<file path="src/rtl/ps2_kb_rx_fifo.sv">
// PS/2 keyboard receiver: synchronize and filter the PS/2 lines, deframe 11-bit odd-parity frames,
// buffer good scan codes in a first-word-fall-through FIFO. Optional PS2_BREAK_FILTER_EN drops breaks.
module ps2_kb_rx_fifo #(
    parameter int unsigned FILTER_LEN     = 8,
    parameter int unsigned TIMEOUT_CYCLES = 50000,
    parameter int unsigned FIFO_AW        = 2
) (
    input  logic       clk,
    input  logic       reset,
    input  logic       ps2c,
    input  logic       ps2d,
    input  logic       rd_en,
    output logic [7:0] key_code,
    output logic       kb_not_empty,
    output logic       kb_full,
    output logic       parity_err,
    output logic       overrun
);

    localparam int unsigned Depth = 2 ** FIFO_AW;
    localparam int unsigned TmoW  = (TIMEOUT_CYCLES > 1) ? $clog2(TIMEOUT_CYCLES) : 1;
    localparam logic [TmoW-1:0]    TmoLast = TmoW'(TIMEOUT_CYCLES - 1);
    localparam logic [FIFO_AW:0]   DepthC  = (FIFO_AW + 1)'(Depth);

    typedef enum logic [1:0] {StIdle, StData, StParity, StStop} state_e;

    // ---------------- input conditioning ----------------
    logic [1:0]            c_sync_q, d_sync_q;
    logic [FILTER_LEN-1:0] taps_q, taps_d;
    logic                  filt_q, filt_d;
    logic                  fall_q;
    logic                  ps2c_s, ps2d_s;

    assign ps2c_s = c_sync_q[1];
    assign ps2d_s = d_sync_q[1];
    assign taps_d = {taps_q[FILTER_LEN-2:0], ps2c_s};

    always_comb begin
        filt_d = filt_q;
        if (&taps_d) begin
            filt_d = 1'b1;
        end else if (~|taps_d) begin
            filt_d = 1'b0;
        end
    end

    // Idle PS/2 lines are high, so the conditioning chain resets to 1 to avoid a spurious fall.
    always_ff @(posedge clk or posedge reset) begin
        if (reset) begin
            c_sync_q <= '1;
            d_sync_q <= '1;
            taps_q   <= '1;
            filt_q   <= 1'b1;
            fall_q   <= 1'b0;
        end else begin
            c_sync_q <= {c_sync_q[0], ps2c};
            d_sync_q <= {d_sync_q[0], ps2d};
            taps_q   <= taps_d;
            filt_q   <= filt_d;
            fall_q   <= filt_q & ~filt_d;
        end
    end

    // ---------------- frame FSM ----------------
    state_e          state_q, state_d;
    logic [2:0]      bit_cnt_q, bit_cnt_d;
    logic [7:0]      shift_q, shift_d;
    logic            par_q, par_d;
    logic [TmoW-1:0] tmo_q, tmo_d;
    logic            frame_ok, frame_bad;

    always_comb begin
        state_d   = state_q;
        bit_cnt_d = bit_cnt_q;
        shift_d   = shift_q;
        par_d     = par_q;
        tmo_d     = tmo_q;
        frame_ok  = 1'b0;
        frame_bad = 1'b0;

        if (state_q == StIdle || fall_q) begin
            tmo_d = '0;
        end else begin
            tmo_d = tmo_q + TmoW'(1);
        end

        if (state_q != StIdle && !fall_q && tmo_q == TmoLast) begin
            // Keyboard stalled mid-frame: drop the partial byte silently.
            state_d = StIdle;
            tmo_d   = '0;
        end else if (fall_q) begin
            case (state_q)
                StIdle: begin
                    if (!ps2d_s) begin
                        state_d   = StData;
                        bit_cnt_d = '0;
                    end
                end
                StData: begin
                    shift_d   = {ps2d_s, shift_q[7:1]};
                    bit_cnt_d = bit_cnt_q + 3'd1;
                    if (bit_cnt_q == 3'd7) begin
                        state_d = StParity;
                    end
                end
                StParity: begin
                    par_d   = ps2d_s;
                    state_d = StStop;
                end
                StStop: begin
                    if ((^shift_q ^ par_q) && ps2d_s) begin
                        frame_ok = 1'b1;
                    end else begin
                        frame_bad = 1'b1;
                    end
                    state_d = StIdle;
                end
                default: state_d = StIdle;
            endcase
        end
    end

    always_ff @(posedge clk or posedge reset) begin
        if (reset) begin
            state_q   <= StIdle;
            bit_cnt_q <= '0;
            shift_q   <= '0;
            par_q     <= 1'b0;
            tmo_q     <= '0;
        end else begin
            state_q   <= state_d;
            bit_cnt_q <= bit_cnt_d;
            shift_q   <= shift_d;
            par_q     <= par_d;
            tmo_q     <= tmo_d;
        end
    end

    // ---------------- optional break-code filter ----------------
    logic push_req;

`ifdef PS2_BREAK_FILTER_EN
    logic brk_q, brk_d;

    // 0xF0 arms brk; the byte after it is the released key and is swallowed too.
    always_comb begin
        brk_d    = brk_q;
        push_req = 1'b0;
        if (frame_ok) begin
            if (shift_q == 8'hF0) begin
                brk_d = 1'b1;
            end else if (brk_q) begin
                brk_d = 1'b0;
            end else begin
                push_req = 1'b1;
            end
        end
    end

    always_ff @(posedge clk or posedge reset) begin
        if (reset) begin
            brk_q <= 1'b0;
        end else begin
            brk_q <= brk_d;
        end
    end
`else
    assign push_req = frame_ok;
`endif

    // ---------------- scan-code FIFO ----------------
    logic [7:0]         mem_q [Depth];
    logic [FIFO_AW-1:0] wr_ptr_q, rd_ptr_q;
    logic [FIFO_AW:0]   count_q, count_d;
    logic               full_now, empty_now;
    logic               push, pop;
    logic               not_empty_q, full_q, perr_q, ovr_q;

    assign full_now  = (count_q == DepthC);
    assign empty_now = (count_q == '0);
    assign pop       = rd_en && !empty_now;
    assign push      = push_req && (!full_now || pop);

    always_comb begin
        count_d = count_q;
        case ({push, pop})
            2'b10:   count_d = count_q + (FIFO_AW + 1)'(1);
            2'b01:   count_d = count_q - (FIFO_AW + 1)'(1);
            default: count_d = count_q;
        endcase
    end

    always_ff @(posedge clk or posedge reset) begin
        if (reset) begin
            for (int unsigned i = 0; i < Depth; i++) begin
                mem_q[i] <= '0;
            end
            wr_ptr_q    <= '0;
            rd_ptr_q    <= '0;
            count_q     <= '0;
            not_empty_q <= 1'b0;
            full_q      <= 1'b0;
            perr_q      <= 1'b0;
            ovr_q       <= 1'b0;
        end else begin
            if (push) begin
                mem_q[wr_ptr_q] <= shift_q;
                wr_ptr_q        <= wr_ptr_q + FIFO_AW'(1);
            end
            if (pop) begin
                rd_ptr_q <= rd_ptr_q + FIFO_AW'(1);
            end
            count_q     <= count_d;
            not_empty_q <= (count_d != '0);
            full_q      <= (count_d == DepthC);
            perr_q      <= frame_bad;
            ovr_q       <= push_req && full_now && !pop;
        end
    end

    assign key_code     = mem_q[rd_ptr_q];
    assign kb_not_empty = not_empty_q;
    assign kb_full      = full_q;
    assign parity_err   = perr_q;
    assign overrun      = ovr_q;

endmodule
</file>
<file path="config.mk">
export PLATFORM = ihp-sg13g2
export DESIGN_NAME = ps2_kb_rx_fifo
export DESIGN_NICKNAME = d
export VERILOG_FILES = /design/src/rtl/ps2_kb_rx_fifo.sv
export SDC_FILE = /design/constraint.sdc
export NUM_CORES = 1
export LEC_CHECK = 0
export ABC_AREA = 1
export BUFFER_PORTS_ARGS = -buffer_cell sg13g2_buf_2
export CAP_MARGIN = 20
export CORE_MARGIN = 22
export CORE_UTILIZATION = 65
export CTS_BUF_LIST = sg13g2_buf_4 sg13g2_buf_8
export DETAILED_ROUTE_END_ITERATION = 12
export GPL_TIMING_DRIVEN = 0
export PLACE_DENSITY_LB_ADDON = 0.08
export SYNTH_ARGS = -nofsm -noshare
export SYNTH_HDL_FRONTEND = slang
export SYNTH_SLANG_ARGS = --single-unit
</file>
<file path="constraint.sdc">
create_clock -name clk -period 4.3 [get_ports clk]
set_input_delay 1.075 -clock clk [delete_from_list [all_inputs] [get_ports clk]]
set_output_delay 1.075 -clock clk [all_outputs]
set_load 0.02 [all_outputs]
</file>
-- Word level (Yosys, flattened, before mapping)
Index checks and enable logic that the tools add are counted.
- add/sub/neg operators: 6
- multipliers: 0
- divide/modulo/power cells: 0
- order comparisons: 3
- equal/unequal tests: 12
- shift-type cells: 0
- mux-type cells: 26
- bitwise operators: 6
- reductions and logical operators: 27
- operator list (operator ; count):
    bitwise mux 32 bit ; 1
    two-way mux 16 bit ; 2
    two-way mux 8 bit ; 3
    adder 16 x 1 -> 16 bit, second input constant ; 1
    binary-select mux 8 bit (select 2 bit) ; 1
    demux 8 bit (select 2 bit) ; 1
    equality test 16 bit, second input constant ; 1
    case mux 3 bit (2 select lines) ; 2
    two-way mux 1 bit ; 10
    equality test 3 bit, second input constant ; 3
    AND reduction 3 bit ; 3
    logical AND 1 bit ; 8
    two-way mux 2 bit ; 4
    case mux 2 bit (4 select lines) ; 1
    AND reduction 8 bit ; 1
    OR reduction 8 bit ; 1
    parity 8 bit ; 1
    adder 3 x 1 -> 3 bit, second input constant ; 2
    equality test 2 bit, second input constant ; 3
    greater-or-equal comparator 3 bit, second input constant ; 2
    inverter 2 -> 3 bit ; 2
    nonzero test 2 bit ; 3
    adder 2 x 1 -> 2 bit, second input constant ; 2
    equality test 2 x 1 -> 1 bit, second input constant ; 2
    other kinds (15) ; 20
- register bits after elaboration: 86
- bits in latches: 0
- bits in writable memories: 0
- memory bits (read-only): 0
- input bits: 5
- output and inout port bits: 12
- word-level logic and storage cells: 101
- memories kept: 0

-- Depth between registers and ports, before layout
Gate-level depths: netlist of run 1.
- word-level depth: 11
- depth in mapped cells: 16
- depth with buffers taken out: 16

-- Least setup slack after synthesis of run 1
No wires, ideal clock.
- path kind: in2reg
- start point: input rd_en
- end point: register not_empty_q (netlist: kb_not_empty)
- setup time: 0.120 ns
- arrival: 1.771 ns
- required time: 4.180 ns
- path slack: 2.409 ns
- stages on the path: 9
- cell sequence: inv_1 a21oi_1 inv_1 o21ai_1 nand2_1 nand2_1 nand2_1 nor2_1 nand2_1
- longest elaborated chain between the ends: 6
- elaborated cells between the ends (all ways): 7
- those cells by class: eq/ne: 2; mux: 1; reduce/logical: 4
- ends and longest elaborated chain (element ; line ; source):
    start: declaration ; 12 ; input logic rd_en,
    logical AND 1 bit (*) ; 181 ; assign pop = rd_en && !empty_now;
    logical OR 1 bit ; 182 ; assign push = push_req && (!full_now || pop);
    logical AND 1 bit ; 182 ;
    equality test 2 x 1 -> 1 bit / equality test 2 bit (equally long branches) ; 186 ; case ({push, pop})
    case mux 3 bit (2 select lines) (*) ; 186 ;
    net count_d[1] ; 174 ; logic [FIFO_AW:0] count_q, count_d;
    nonzero test 3 bit (*) ; 214 ; not_empty_q <= (count_d != '0);
    end signal: assignment ; 214 ;
    end: declaration ; 177 ; logic not_empty_q, full_q, perr_q, ovr_q;
Mark *: on every way through the listed nets, which the timed path passes. The rest lies on a longest branch.
A chain may end at the register's enable or synchronous reset.

-- Worst setup path in the final report of run 1
- start point: register rd_ptr_q[0]
- end point: output key_code[6]
- longest elaborated chain between the ends: 4
- ends and longest elaborated chain (element ; line ; source):
    start: declaration ; 173 ; logic [FIFO_AW-1:0] wr_ptr_q, rd_ptr_q;
    start signal: assignment ; 211 ; rd_ptr_q <= rd_ptr_q + FIFO_AW'(1);
    inverter 2 -> 3 bit (not written as such) ; 221 ; assign key_code = mem_q[rd_ptr_q];
    binary-select mux 8 bit (select 2 bit) ; 221 ;
    two-way mux 8 bit (not written as such) (2 in a row) ; 221 ;
    end: declaration ; 13 ; output logic [7:0] key_code,
Every way passes these cells. The select of a mux whose other input is x is not followed.

==> results of run 1 <==
==> area by class of cell <==
type                       count  area share, %
sequential                    86          54.70
multi-input combinational    263          30.27
clock buffer                  17          5.088
timing repair buffer          40          4.146
inverter                      49          3.534
buffer                        12          1.555
clock inverter                10         0.7067
==> per-layer routing <==
| layer | up-vias | track usage (%) | wire (microns) |
|---|---|---|---|
| Metal5 | - | 0 | 0 |
| Metal4 | 0 | 0.3220 | 438 |
| Metal3 | 83 | 10.28 | 4317 |
| Metal2 | 1309 | 18.48 | 5853 |
| Metal1 | 1531 | - | - |
==> state kept, by name, indices dropped and copies added, names as in the netlist, 2 cells and up <==
signal	cells
d_sync_q	2
shift_q	8
tmo_q	16
c_sync_q	2
bit_cnt_q	3
count_q	3
taps_q	7
state_q	2
wr_ptr_q	2
rd_ptr_q	2
mem_q	32
==> worst paths after layout <==
kind | cells after the start | to
setup / recovery | 8 | key_code[6]
setup reg to reg | 14 | mem_q[18]
hold / removal | 0 | d_sync_q[1]
max in group asynchronous | 5 | filt_q
min in group asynchronous | 3 | shift_q[7]
hold reg to reg | 0 | d_sync_q[1]
==> power breakdown <==
group	switching, mW	internal (mW)
Clock	0.199	0.287
Combinational	0.207	0.0967
Sequential	0.0263	1.16
Total	0.432	1.54
==> cell usage after synthesis <==
library cell	n
nand2_1	88
dfrbpq_1	86
inv_1	46
o21ai_1	45
nor2_1	26
a21oi_1	21
nor3_1	19
nand3_1	12
nand2_2	11
a22oi_1	10
xnor2_1	8
buf_1	6
nor2b_2	5
buf_4	4
inv_2	3
nand4_1	3
nor2_2	3
buf_2	2
nor2b_1	2
nor3_2	2
nor4_1	2
a21o_1	1
and3_1	1
and4_1	1
nand2b_1	1
nand2b_2	1
xor2_1	1
==> kinds of logic after synthesis <==
family | share of synthesized area [%]
AO/OA/AOI/OAI | 10.38
buffers and inverters | 5.650
AND/OR/NAND/NOR | 21.35
XOR/XNOR | 1.883
flip-flops | 60.74
==> worst max-delay path: stages (launching register included) <==
cell,delay (ns)
dfrbpq_1,0.16
buf_1,0.07
buf_1,0.14
inv_1,0.17
buf_1,0.15
buf_1,0.19
nand2_1,0.08
a22oi_1,0.11
buf_2,0.13
==> impl_results.md, run 1 <==
- Count of cell types in the netlist: 27
- Initial drt markers: 124
- Gr ovfl total: 0
- Area after DPL: 7256 sq um
- Required time of the critical path: 3.22 ns
- DRC: 0
- Insertion delay to the later sink of the worst-skew pair: 0.34 ns
- Post-synthesis cell area: 6936 sq um
- Min Hold Slack: 0.1952 ns
- CTS resizes: 0
- Critical path class: reg2out
- Clk root buf: buf_4
- Post-route cell area: 7702 sq um
- Routability Congestion: 0.4758
- Worst r2r src: shift_q[1]
- MaxCap Viol Count: 0
- Dpl cells: 450
- PnR Total Power: 1.973 mW
- Register area share after synthesis: 60.74%
- Unrepaired setup endpoints after global routing: false
- Routed wire per std cell: 22.24 microns
- I/O Buffers: 16
- Drt via density: 6.128
- Final Setup Violations: 0
- Worst hold start: d_sync_q[0]
- Tap Cells: 0
- Fin crit share: 61.14%
- Post-route setup slack: 1.671 ns
- Fillers: 473
- Share of layout cells above drive strength 1: 13.42%
- Most area-hungry cell type in the Yosys netlist: dfrbpq_1
- Finished Core Util: 73.13%
- Max-fanout violation count: 1
- Arrival @ worst endpoint: 1.55 ns
- Core Region: 10530 sq um
- Area Growth Syn to Fin: 11.04%
- Pwr dens: 256.1 nW/um^2
- Synthesized instance count: 410
- Initial antenna violation count: 0
- Ports: 17
- Maximum VDD drop: 0.002666 V
- Critical path fanouts, max: 8
- Post-CTS Setup Repair Bufs: 0
- First-pass GRT wire length: 17240 microns
- Multi-input logic area: 2332 sq um
- Fin. Hold Viols: 0
- Commonest non-fill, non-tap cell in the layout: nand2_1
- Reg clk slew, reported paths: 0.03 ns
- Mapped Avg Cell Area: 16.92 sq um
- Register area: 4213 sq um
- Failing checks: fanout limit
- DRT Pass-1 Iters: 4
- Worst Hold Class: reg2reg
- Number of clock sinks: 86
- Maximum clock path buffer count: 2
- Hpwl dp: 8035 microns
- Initial core utilization: 65.86%
- Largest cells by area after synthesis: dfrbpq_1 (61%), nand2_1 (9.2%), o21ai_1 (5.9%), inv_1 (3.6%), a21oi_1 (2.7%)
- Static Leak: 217.3 nW
- Critical Path Source Type: flop
- Die Y: 147.3 microns
- TritonCTS clock tree: built
- N_diodes: 0
- Commonest non-fill, non-tap cells in the layout: nand2_1 (88), dfrbpq_1 (86), inv_1 (56)
- Run status: complete, but fails checks
- Non-Filler Instances: 477
- Crit path from: rd_ptr_q[0]
- Pin count of the biggest net entering global routing: 17
- Drt total wl: 10610 microns
- # H-tree levels: 4
- Max-slew violations: 0
- Vias in the first global route: 2957
- Cts hold-fix bufs: 0
- CTS Buf Count: 17
- Detail Route Antenna Nets: 0
- YS warnings: 1
- Syn nets: 415
- Crit end category: primary output
- Post-Place Setup Slack: 2.000 ns
- Setup TNS: 0 ns
- Via Count: 2923
- Worst slew margin: 90.51%
- NumNets Final: 474
- Die footprint: 21700 sq um
- Die W: 147.3 microns
- Core Rows: 27
- Final critical-path required period: 2.629 ns
- GRT Overall Usage: 7.002%
- R2R Setup Slk: 2.51 ns
- Clock skew: 0.004075 ns
- Seq cells post-synth: 86
- Share of the synthesized area in the top cell type: 60.74%
- Worst-margin pin slew: 0.2380 ns
- Max Clk Rate: 380.3 MHz
Note: power is estimated with default switching activity, not from simulation.
==> run 2: changes to the inputs <==
Settings changed: CORE_UTILIZATION 65 to 61.
Clock period 4.3 ns to 2.6 ns, I/O delays scaled along.
==> run 2 against run 1 <==
Net effect:
- sequential cell count unchanged
- the run still ends with fanout limit unresolved
- combinational power increased by 65%
- critical endpoint unchanged
- utilization decreased by 4.5 points
==> impl_results.md, run 2 (synthesized netlist as in run 1, its figures left out) <==
- I/O Buffers: 16 (unchanged)
- Hold EP: d_sync_q[1]
- First-pass GRT wire length: 16970 microns (-1.6%)
- Via Count: 2923 (unchanged)
- Max-fanout violation count: 1 (unchanged)
- Reg with most FFs: mem_q
- Routability Congestion: 0.4720 (-0.80%)
- Required time of the critical path: 1.95 ns (-1.27 ns)
- Initial antenna violation count: 0 (unchanged)
- Initial core utilization: 61.78% (-4.1 points)
- Post-CTS Setup Repair Bufs: 0 (unchanged)
- Crit end category: primary output
- Static Leak: 258.2 nW (+19%)
- Cts hold-fix bufs: 0 (unchanged)
- Metal4 WL post-DR: 429 microns (-2.1%)
- Register area: 4213 sq um (unchanged)
- DRC: 0 (unchanged)
- Crit-path cells: buf_1 -> buf_1 -> inv_1 -> buf_1 -> buf_1 -> nand2_1 -> a22oi_1 -> buf_2
- Drt via density: 6.115 (-0.21%)
- Core Rows: 28 (+3.7%)
- N_diodes: 0 (unchanged)
- Initial drt markers: 155 (+25%)
- NumNets Final: 475 (+0.21%)
- CTS Buf Count: 17 (unchanged)
- GRT Overall Usage: 6.740% (-0.26 points)
- Share of layout cells above drive strength 1: 13.39% (-0.028 points)
- Metal3 routed WL: 4240 microns (-1.8%)
- Detail Route Antenna Nets: 0 (unchanged)
- Pwr dens: 423.2 nW/um^2 (+65%)
- Arrival @ worst endpoint: 1.56 ns (about the same)
- Maximum clock path buffer count: 2 (unchanged)
- Maximum VDD drop: 0.01684 V (+530%)
- Fin crit share: 85.16%
- Tap Cells: 0 (unchanged)
- Max FFs per register: 32 (unchanged)
- Regs by FF count: mem_q x32, tmo_q x16, shift_q x8
- PnR Total Power: 3.262 mW (+65%)
- Critical path class: reg2out
- Die W: 150.6 microns (+2.3%)
- Setup TNS: 0 ns (unchanged)
- R2R cell count: 14 (unchanged)
- Unrepaired setup endpoints after global routing: false
- Pin count of the biggest net entering global routing: 17 (unchanged)
- Drt total wl: 10420 microns (-1.8%)
- Hold path cells: 0 (unchanged)
- TritonCTS clock tree: built
- Critical Path Source Type: flop
- Die Y: 150.6 microns (+2.3%)
- DRT Pass-1 Iters: 4 (unchanged)
- Run status: complete, but fails checks
- MaxCap Viol Count: 0 (unchanged)
- Clk root buf: buf_4
- R2R Setup Slk: 0.85 ns (-1.66 ns)
- Crit-path slowest cell: buf_1
- Max-slew violations: 0 (unchanged)
- Critical path fanouts, max: 8 (unchanged)
- Number of clock sinks: 86 (unchanged)
- Final Setup Violations: 0 (unchanged)
- Die footprint: 22690 sq um (+4.6%)
- Clock skew: 0.003918 ns (-0.0001576 ns)
- Commonest non-fill, non-tap cell in the layout: nand2_1
- Worst hold start: d_sync_q[0]
- Terminus of the critical flop-to-flop path: mem_q[5]
- Fillers: 538 (+14%)
- Crit-path max cell delay: 0.19 ns (about the same)
- Multi-input logic area: 2332 sq um (unchanged)
- Worst Hold Class: reg2reg
- Area Growth Syn to Fin: 11.14% (about the same)
- Ports: 17 (unchanged)
- Core Region: 11230 sq um (+6.6%)
- Vias in the first global route: 2967 (+0.34%)
- CTS resizes: 0 (unchanged)
- Min Hold Slack: 0.1937 ns (-0.001509 ns)
- # H-tree levels: 4 (unchanged)
- Routed wire per std cell: 21.80 microns (-2.0%)
- Commonest non-fill, non-tap cells in the layout: nand2_1 (88), dfrbpq_1 (86), inv_1 (56)
- Fin. Hold Viols: 0 (unchanged)
- Failing checks: fanout limit
- Worst r2r src: shift_q[4]
- Hpwl dp: 7734 microns (-3.7%)
- Worst-margin pin slew: 0.2472 ns (+0.009200 ns)
- Gr ovfl total: 0 (unchanged)
- Reg clk slew, reported paths: 0.03 ns (about the same)
- Most frequent CP cell: buf_1
- Metal2 wire length: 5743 microns (-1.9%)
- Final critical-path required period: 2.214 ns
- Worst slew margin: 90.14% (-0.37 points)
- Max Clk Rate: 451.6 MHz
- Insertion delay to the later sink of the worst-skew pair: 0.34 ns (about the same)
[run 2: cell count changes in the layout (fill, tap and decap cells not counted)]
cell / before / now
buf_1: 30 / 31
[run 2: layer usage]
metal	global-route usage (%)	up-vias	part of all wire (%)
Metal1	-	1526	-
Metal2	17.60	1307	55
Metal3	10.06	86	41
Metal4	0.2941	4	4.1
Metal5	0	-	0.058
[run 2: worst max-delay path by stage]
stage	cells after the start	slack (ns)	to	start
2_1_floorplan	1	0.25	bit_cnt_q[0]	reset
6_report	8	0.39	key_code[6]	rd_ptr_q[0]
5_1_grt	8	0.22	key_code[5]	rd_ptr_q[0]
3_5_place_dp	8	0.74	key_code[1]	rd_ptr_q[0]
3_3_place_gp	2	-0.31	mem_q[16]	reset
4_1_cts	8	0.36	key_code[6]	rd_ptr_q[0]
[run 2: worst max-delay path: cells and delay by family, from the launching register on]
| family | cells | cell delay (ns) |
|---|---|---|
| AOI/OAI and AO/OA | 1 | 0.11 |
| buffers and inverters | 6 | 0.87 |
| DFF | 1 | 0.17 |
| and+or+nand+nor | 1 | 0.08 |
[run 2: through the flow]
step	instances	util [%]	worst slack [ns]	cell area, sq um
finish	478	68.67	0.3857	7709
global route	478	68.67	0.2233	7709
CTS	478	68.67	0.3627	7709
detailed placement	451	64.69	0.7378	7263
global placement	426	63.07	-0.3074	7082
floorplan	410	-	0.2541	6936
[run 2: cell type report]
cell class | instances | share of cell area, %
Multi-Input combinational cell | 263 | 30.24
Clock buffer | 17 | 5.084
Timing Repair Buffer | 41 | 4.236
Inverter | 49 | 3.530
Sequential cell | 86 | 54.65
Clock inverter | 10 | 0.7060
Buffer | 12 | 1.553
[run 2: power by group]
group	internal, mW	switching [mW]
combinational	0.160	0.340
clock	0.475	0.333
sequential	1.91	0.0424
total	2.55	0.715
==> run 3: changes to the inputs <==
Settings changed: ABC_AREA 1 to unset, CORE_ASPECT_RATIO set to 0.5.
==> run 3 against run 2 <==
Net effect:
- the run still ends with fanout limit unresolved
- power is 7.0% lower
- setup slack improved by 0.25 ns
- routed wire length fell by 9.4%
- via count shrank 21%
- first-iteration DRC count decreased by 35%
- global-route usage down 0.89 points
- sequential share of layout area is 0.12 points higher
- critical path depth fell by 4
- clock skew increased by 0.00062 ns
- clock power rose by 0.7%
- utilization up 2.6 points
- final area fell by 0.21%
- highest routed layer is now Metal4
==> impl_results.md, run 3 <==
- Initial antenna violation count: 0 (unchanged)
- Finished Core Util: 71.30% (+2.6 points)
- Comb pwr share: 10.6% (-4.7 points)
- Share of layout cells above drive strength 1: 11.48% (-1.9 points)
- Run status: complete, but fails checks
- Maximum clock path buffer count: 2 (unchanged)
- Crit-path max cell delay: 0.37 ns (+0.18 ns)
- PnR Total Power: 3.033 mW (-7.0%)
- Tap Cells: 0 (unchanged)
- Insertion delay to the later sink of the worst-skew pair: 0.23 ns (-0.11 ns)
- Register area: 4213 sq um (unchanged)
- Worst-margin pin slew: 0.4231 ns (+0.1759 ns)
- Unrepaired setup endpoints after global routing: false
- Routed wire per std cell: 25.78 microns (+18%)
- Max Clk Rate: 508.1 MHz (+13%)
- Cts hold-fix bufs: 0 (unchanged)
- Post-CTS Setup Repair Bufs: 0 (unchanged)
- Ports: 17 (unchanged)
- Area Growth Syn to Fin: 10.97%
- GR Util Metal3: 9.691% (-0.36 points)
- Reg with most FFs: mem_q
- Register area share after synthesis: 60.77% (about the same)
- Routability Congestion: 0.4916 (+4.2%)
- Die W: 194.8 microns (+29%)
- Top post-synthesis cells by count: dfrbpq_1 (86), mux2_1 (41), nor2_1 (20)
- Metal4 WL post-DR: 92 microns (-79%)
- NumNets Final: 363 (-24%)
- Clk root buf: buf_8
- Share of the synthesized area in the top cell type: 60.77% (about the same)
- Count leader, synth: dfrbpq_1
- TritonCTS clock tree: built
- Pin count of the biggest net entering global routing: 17 (unchanged)
- CTS resizes: 0 (unchanged)
- Final Setup Violations: 0 (unchanged)
- Die footprint: 23250 sq um (+2.5%)
- Critical Path Source Type: flop
- Final critical-path required period: 1.968 ns (-0.2462 ns)
- Required time of the critical path: 1.95 ns (about the same)
- Post-route cell area: 7693 sq um (-0.21%)
- Worst Hold Class: reg2reg
- Initial core utilization: 64.25% (+2.5 points)
- Metal2 Track Usage GR: 14.33% (-3.3 points)
- Initial drt markers: 100 (-35%)
- Main flop type after synthesis: dfrbpq_1
- Gr ovfl total: 0 (unchanged)
- Dpl cells: 339 (-25%)
- Arrival @ worst endpoint: 1.32 ns (-0.24 ns)
- Metal4 global-route usage: 0% (-0.29 points)
- Max FFs per register: 32 (unchanged)
- Worst r2r src: shift_q[4]
- Reg power frac: 62.6% (+2.7 points)
- Worst slew margin: 83.12% (-7.0 points)
- Clock skew: 0.004534 ns (+0.0006159 ns)
- Commonest non-fill, non-tap cells in the layout: dfrbpq_1 (86), mux2_1 (41), buf_1 (28)
- Core Region: 10790 sq um (-3.9%)
- Count of cell types in the netlist: 30 (+11%)
- CTS Buf Count: 17 (unchanged)
- DRC: 0 (unchanged)
- Psw: 0.4928 mW (-31%)
- Detail Route Antenna Nets: 0 (unchanged)
- R2R cell count: 9 (-5)
- Hpwl dp: 6772 microns (-12%)
- CP Buf/Inv Count: 3 (-3)
- Metal2 wire length: 5067 microns (-12%)
- Max-fanout violation count: 1 (unchanged)
- Most frequent CP cell: buf_1
- Fin crit share: 75.69% (-9.5 points)
- Fin. Hold Viols: 0 (unchanged)
- Clock share of power: 26.8% (+2.0 points)
- Min Hold Slack: 0.1935 ns (-0.0002080 ns)
- Synthesized instance count: 301 (-27%)
- Commonest non-fill, non-tap cell in the layout: dfrbpq_1
- YS warnings: 1 (unchanged)
- Critical path fanouts, max: 8 (unchanged)
- Area after DPL: 7238 sq um (-0.35%)
- Most area-hungry cell type in the Yosys netlist: dfrbpq_1
- Core Rows: 19 (-32%)
- Crit-path slowest cell: buf_1
- Mapped Avg Cell Area: 23.03 sq um (+36%)
- Drt total wl: 9435 microns (-9.4%)
- Regs by FF count: mem_q x32, tmo_q x16, shift_q x8
- MaxCap Viol Count: 0 (unchanged)
- Non-Filler Instances: 366 (-23%)
- Number of cells on the critical path: 4 (-4)
- DRT Pass-1 Iters: 4 (unchanged)
- Post-synthesis cell area: 6933 sq um (about the same)
- Vias in the first global route: 2525 (-15%)
- Crit path from: rd_ptr_q[0]
- Metal3 routed WL: 4275 microns (+0.83%)
- Via Count: 2309 (-21%)
- Maximum VDD drop: 0.003155 V (-81%)
- Grt peak-use layer: Metal2
- I/O Buffers: 16 (unchanged)
- Static Leak: 245.1 nW (-5.1%)
- Seq cells post-synth: 86 (unchanged)
- Internal power: 2.540 mW (-0.28%)
- GRT Overall Usage: 5.850% (-0.89 points)
- Die Y: 119.4 microns (-21%)
- Number of clock sinks: 86 (unchanged)
- Crit end category: primary output
- Pwr dens: 394.3 nW/um^2 (-6.8%)
- Max-slew violations: 0 (unchanged)
- # H-tree levels: 4 (unchanged)
- Worst hold start: d_sync_q[0]
- Fillers: 441 (-18%)
- Hold path cells: 0 (unchanged)
- Largest cells by area after synthesis: dfrbpq_1 (61%), mux2_1 (11%), mux4_1 (4.4%), xnor2_1 (3.8%), o21ai_1 (2.4%)
- Switching share of power: 16.25% (-5.7 points)
- First-pass GRT wire length: 15780 microns (-7.0%)
- Syn nets: 306 (-26%)
- Failing checks: fanout limit
- Reg clk slew, reported paths: 0.03 ns (about the same)
- N_diodes: 0 (unchanged)
- Critical path class: reg2out
- Drt via density: 6.309 (+3.2%)
- Multi-input logic area: 2495 sq um (+7.0%)
- Delay-heaviest family, CP: buffers and inverters
- Crit-path cells: buf_1 -> buf_1 -> mux4_1 -> buf_2
==> run 3: changes by cell type after synthesis, sizes merged, moves of 4 or more <==
cell	delta
a21oi	-18
a22oi	-8
and2	+4
inv	-35
mux2	+41
mux4	+8
nand2	-80
nand3b	+8
nor2	-8
nor2b	-6
nor3	-18
o21ai	-27
xnor2	+10
xor2	+9
==> run 3: stage by stage <==
| stage | TNS, ns | worst slack, ns |
|---|---|---|
| CTS | 0 | 0.5941 |
| finish | 0 | 0.6319 |
| detailed placement | 0 | 0.8443 |
| floorplan | 0 | 0.2541 |
| global route | 0 | 0.5503 |
| global placement | -17.37 | -0.2320 |
==> run 3: layer usage <==
layer,vias up,share of wire (%)
Metal1,1249,-
Metal2,1039,54
Metal3,21,45
Metal4,0,0.98
Metal5,-,0
==> run 3: final timing paths <==
check                                    to  slack, ns
worst max-delay path            key_code[6]       0.63
worst min-delay path            d_sync_q[1]       0.19
worst max register to register     mem_q[2]       0.96
worst min register to register  d_sync_q[1]       0.19
max in group asynchronous         mem_q[10]       1.29
min in group asynchronous        shift_q[3]       0.92
==> run 3: worst register-to-register path: cells and delay by family (launching register included) <==
family | cells | stage delay, ns
xor+xnor | 3 | 0.42
mux | 2 | 0.37
simple gates | 2 | 0.27
flops | 1 | 0.26
buf+inv | 2 | 0.21
==> run 3: layout make-up <==
type / instances / share of cell area (%)
clock buffer: 17 / 5.212
sequential: 86 / 54.76
clock inverter: 10 / 0.7075
multi-input combinational: 188 / 32.43
buffer: 13 / 1.934
timing repair buffer: 38 / 3.962
inverter: 14 / 0.9906
==> run 3: kinds of logic (layout without fill, tap and decap cells) <==
kind of cell | Yosys count | in the layout | share of synthesized area (%)
multiplexers | 49 | 49 | 15.13
XOR/XNOR | 28 | 28 | 5.862
buffers and inverters | 27 | 92 | 3.245
AO/OA/AOI/OAI | 24 | 24 | 3.270
flip-flops | 86 | 86 | 60.77
AND/OR/NAND/NOR | 87 | 87 | 11.72
==> run 3: power groups by stage <==
stage / combinational, mW / sequential [mW] / clock, mW
6_report: 0.321 / 1.90 / 0.814
5_1_grt: 0.345 / 1.90 / 0.875
4_1_cts: 0.326 / 1.90 / 0.832
3_5_place_dp: 0.325 / 1.92 / 0
3_3_place_gp: 0.298 / 1.92 / 0
2_1_floorplan: 0.259 / 1.91 / 0
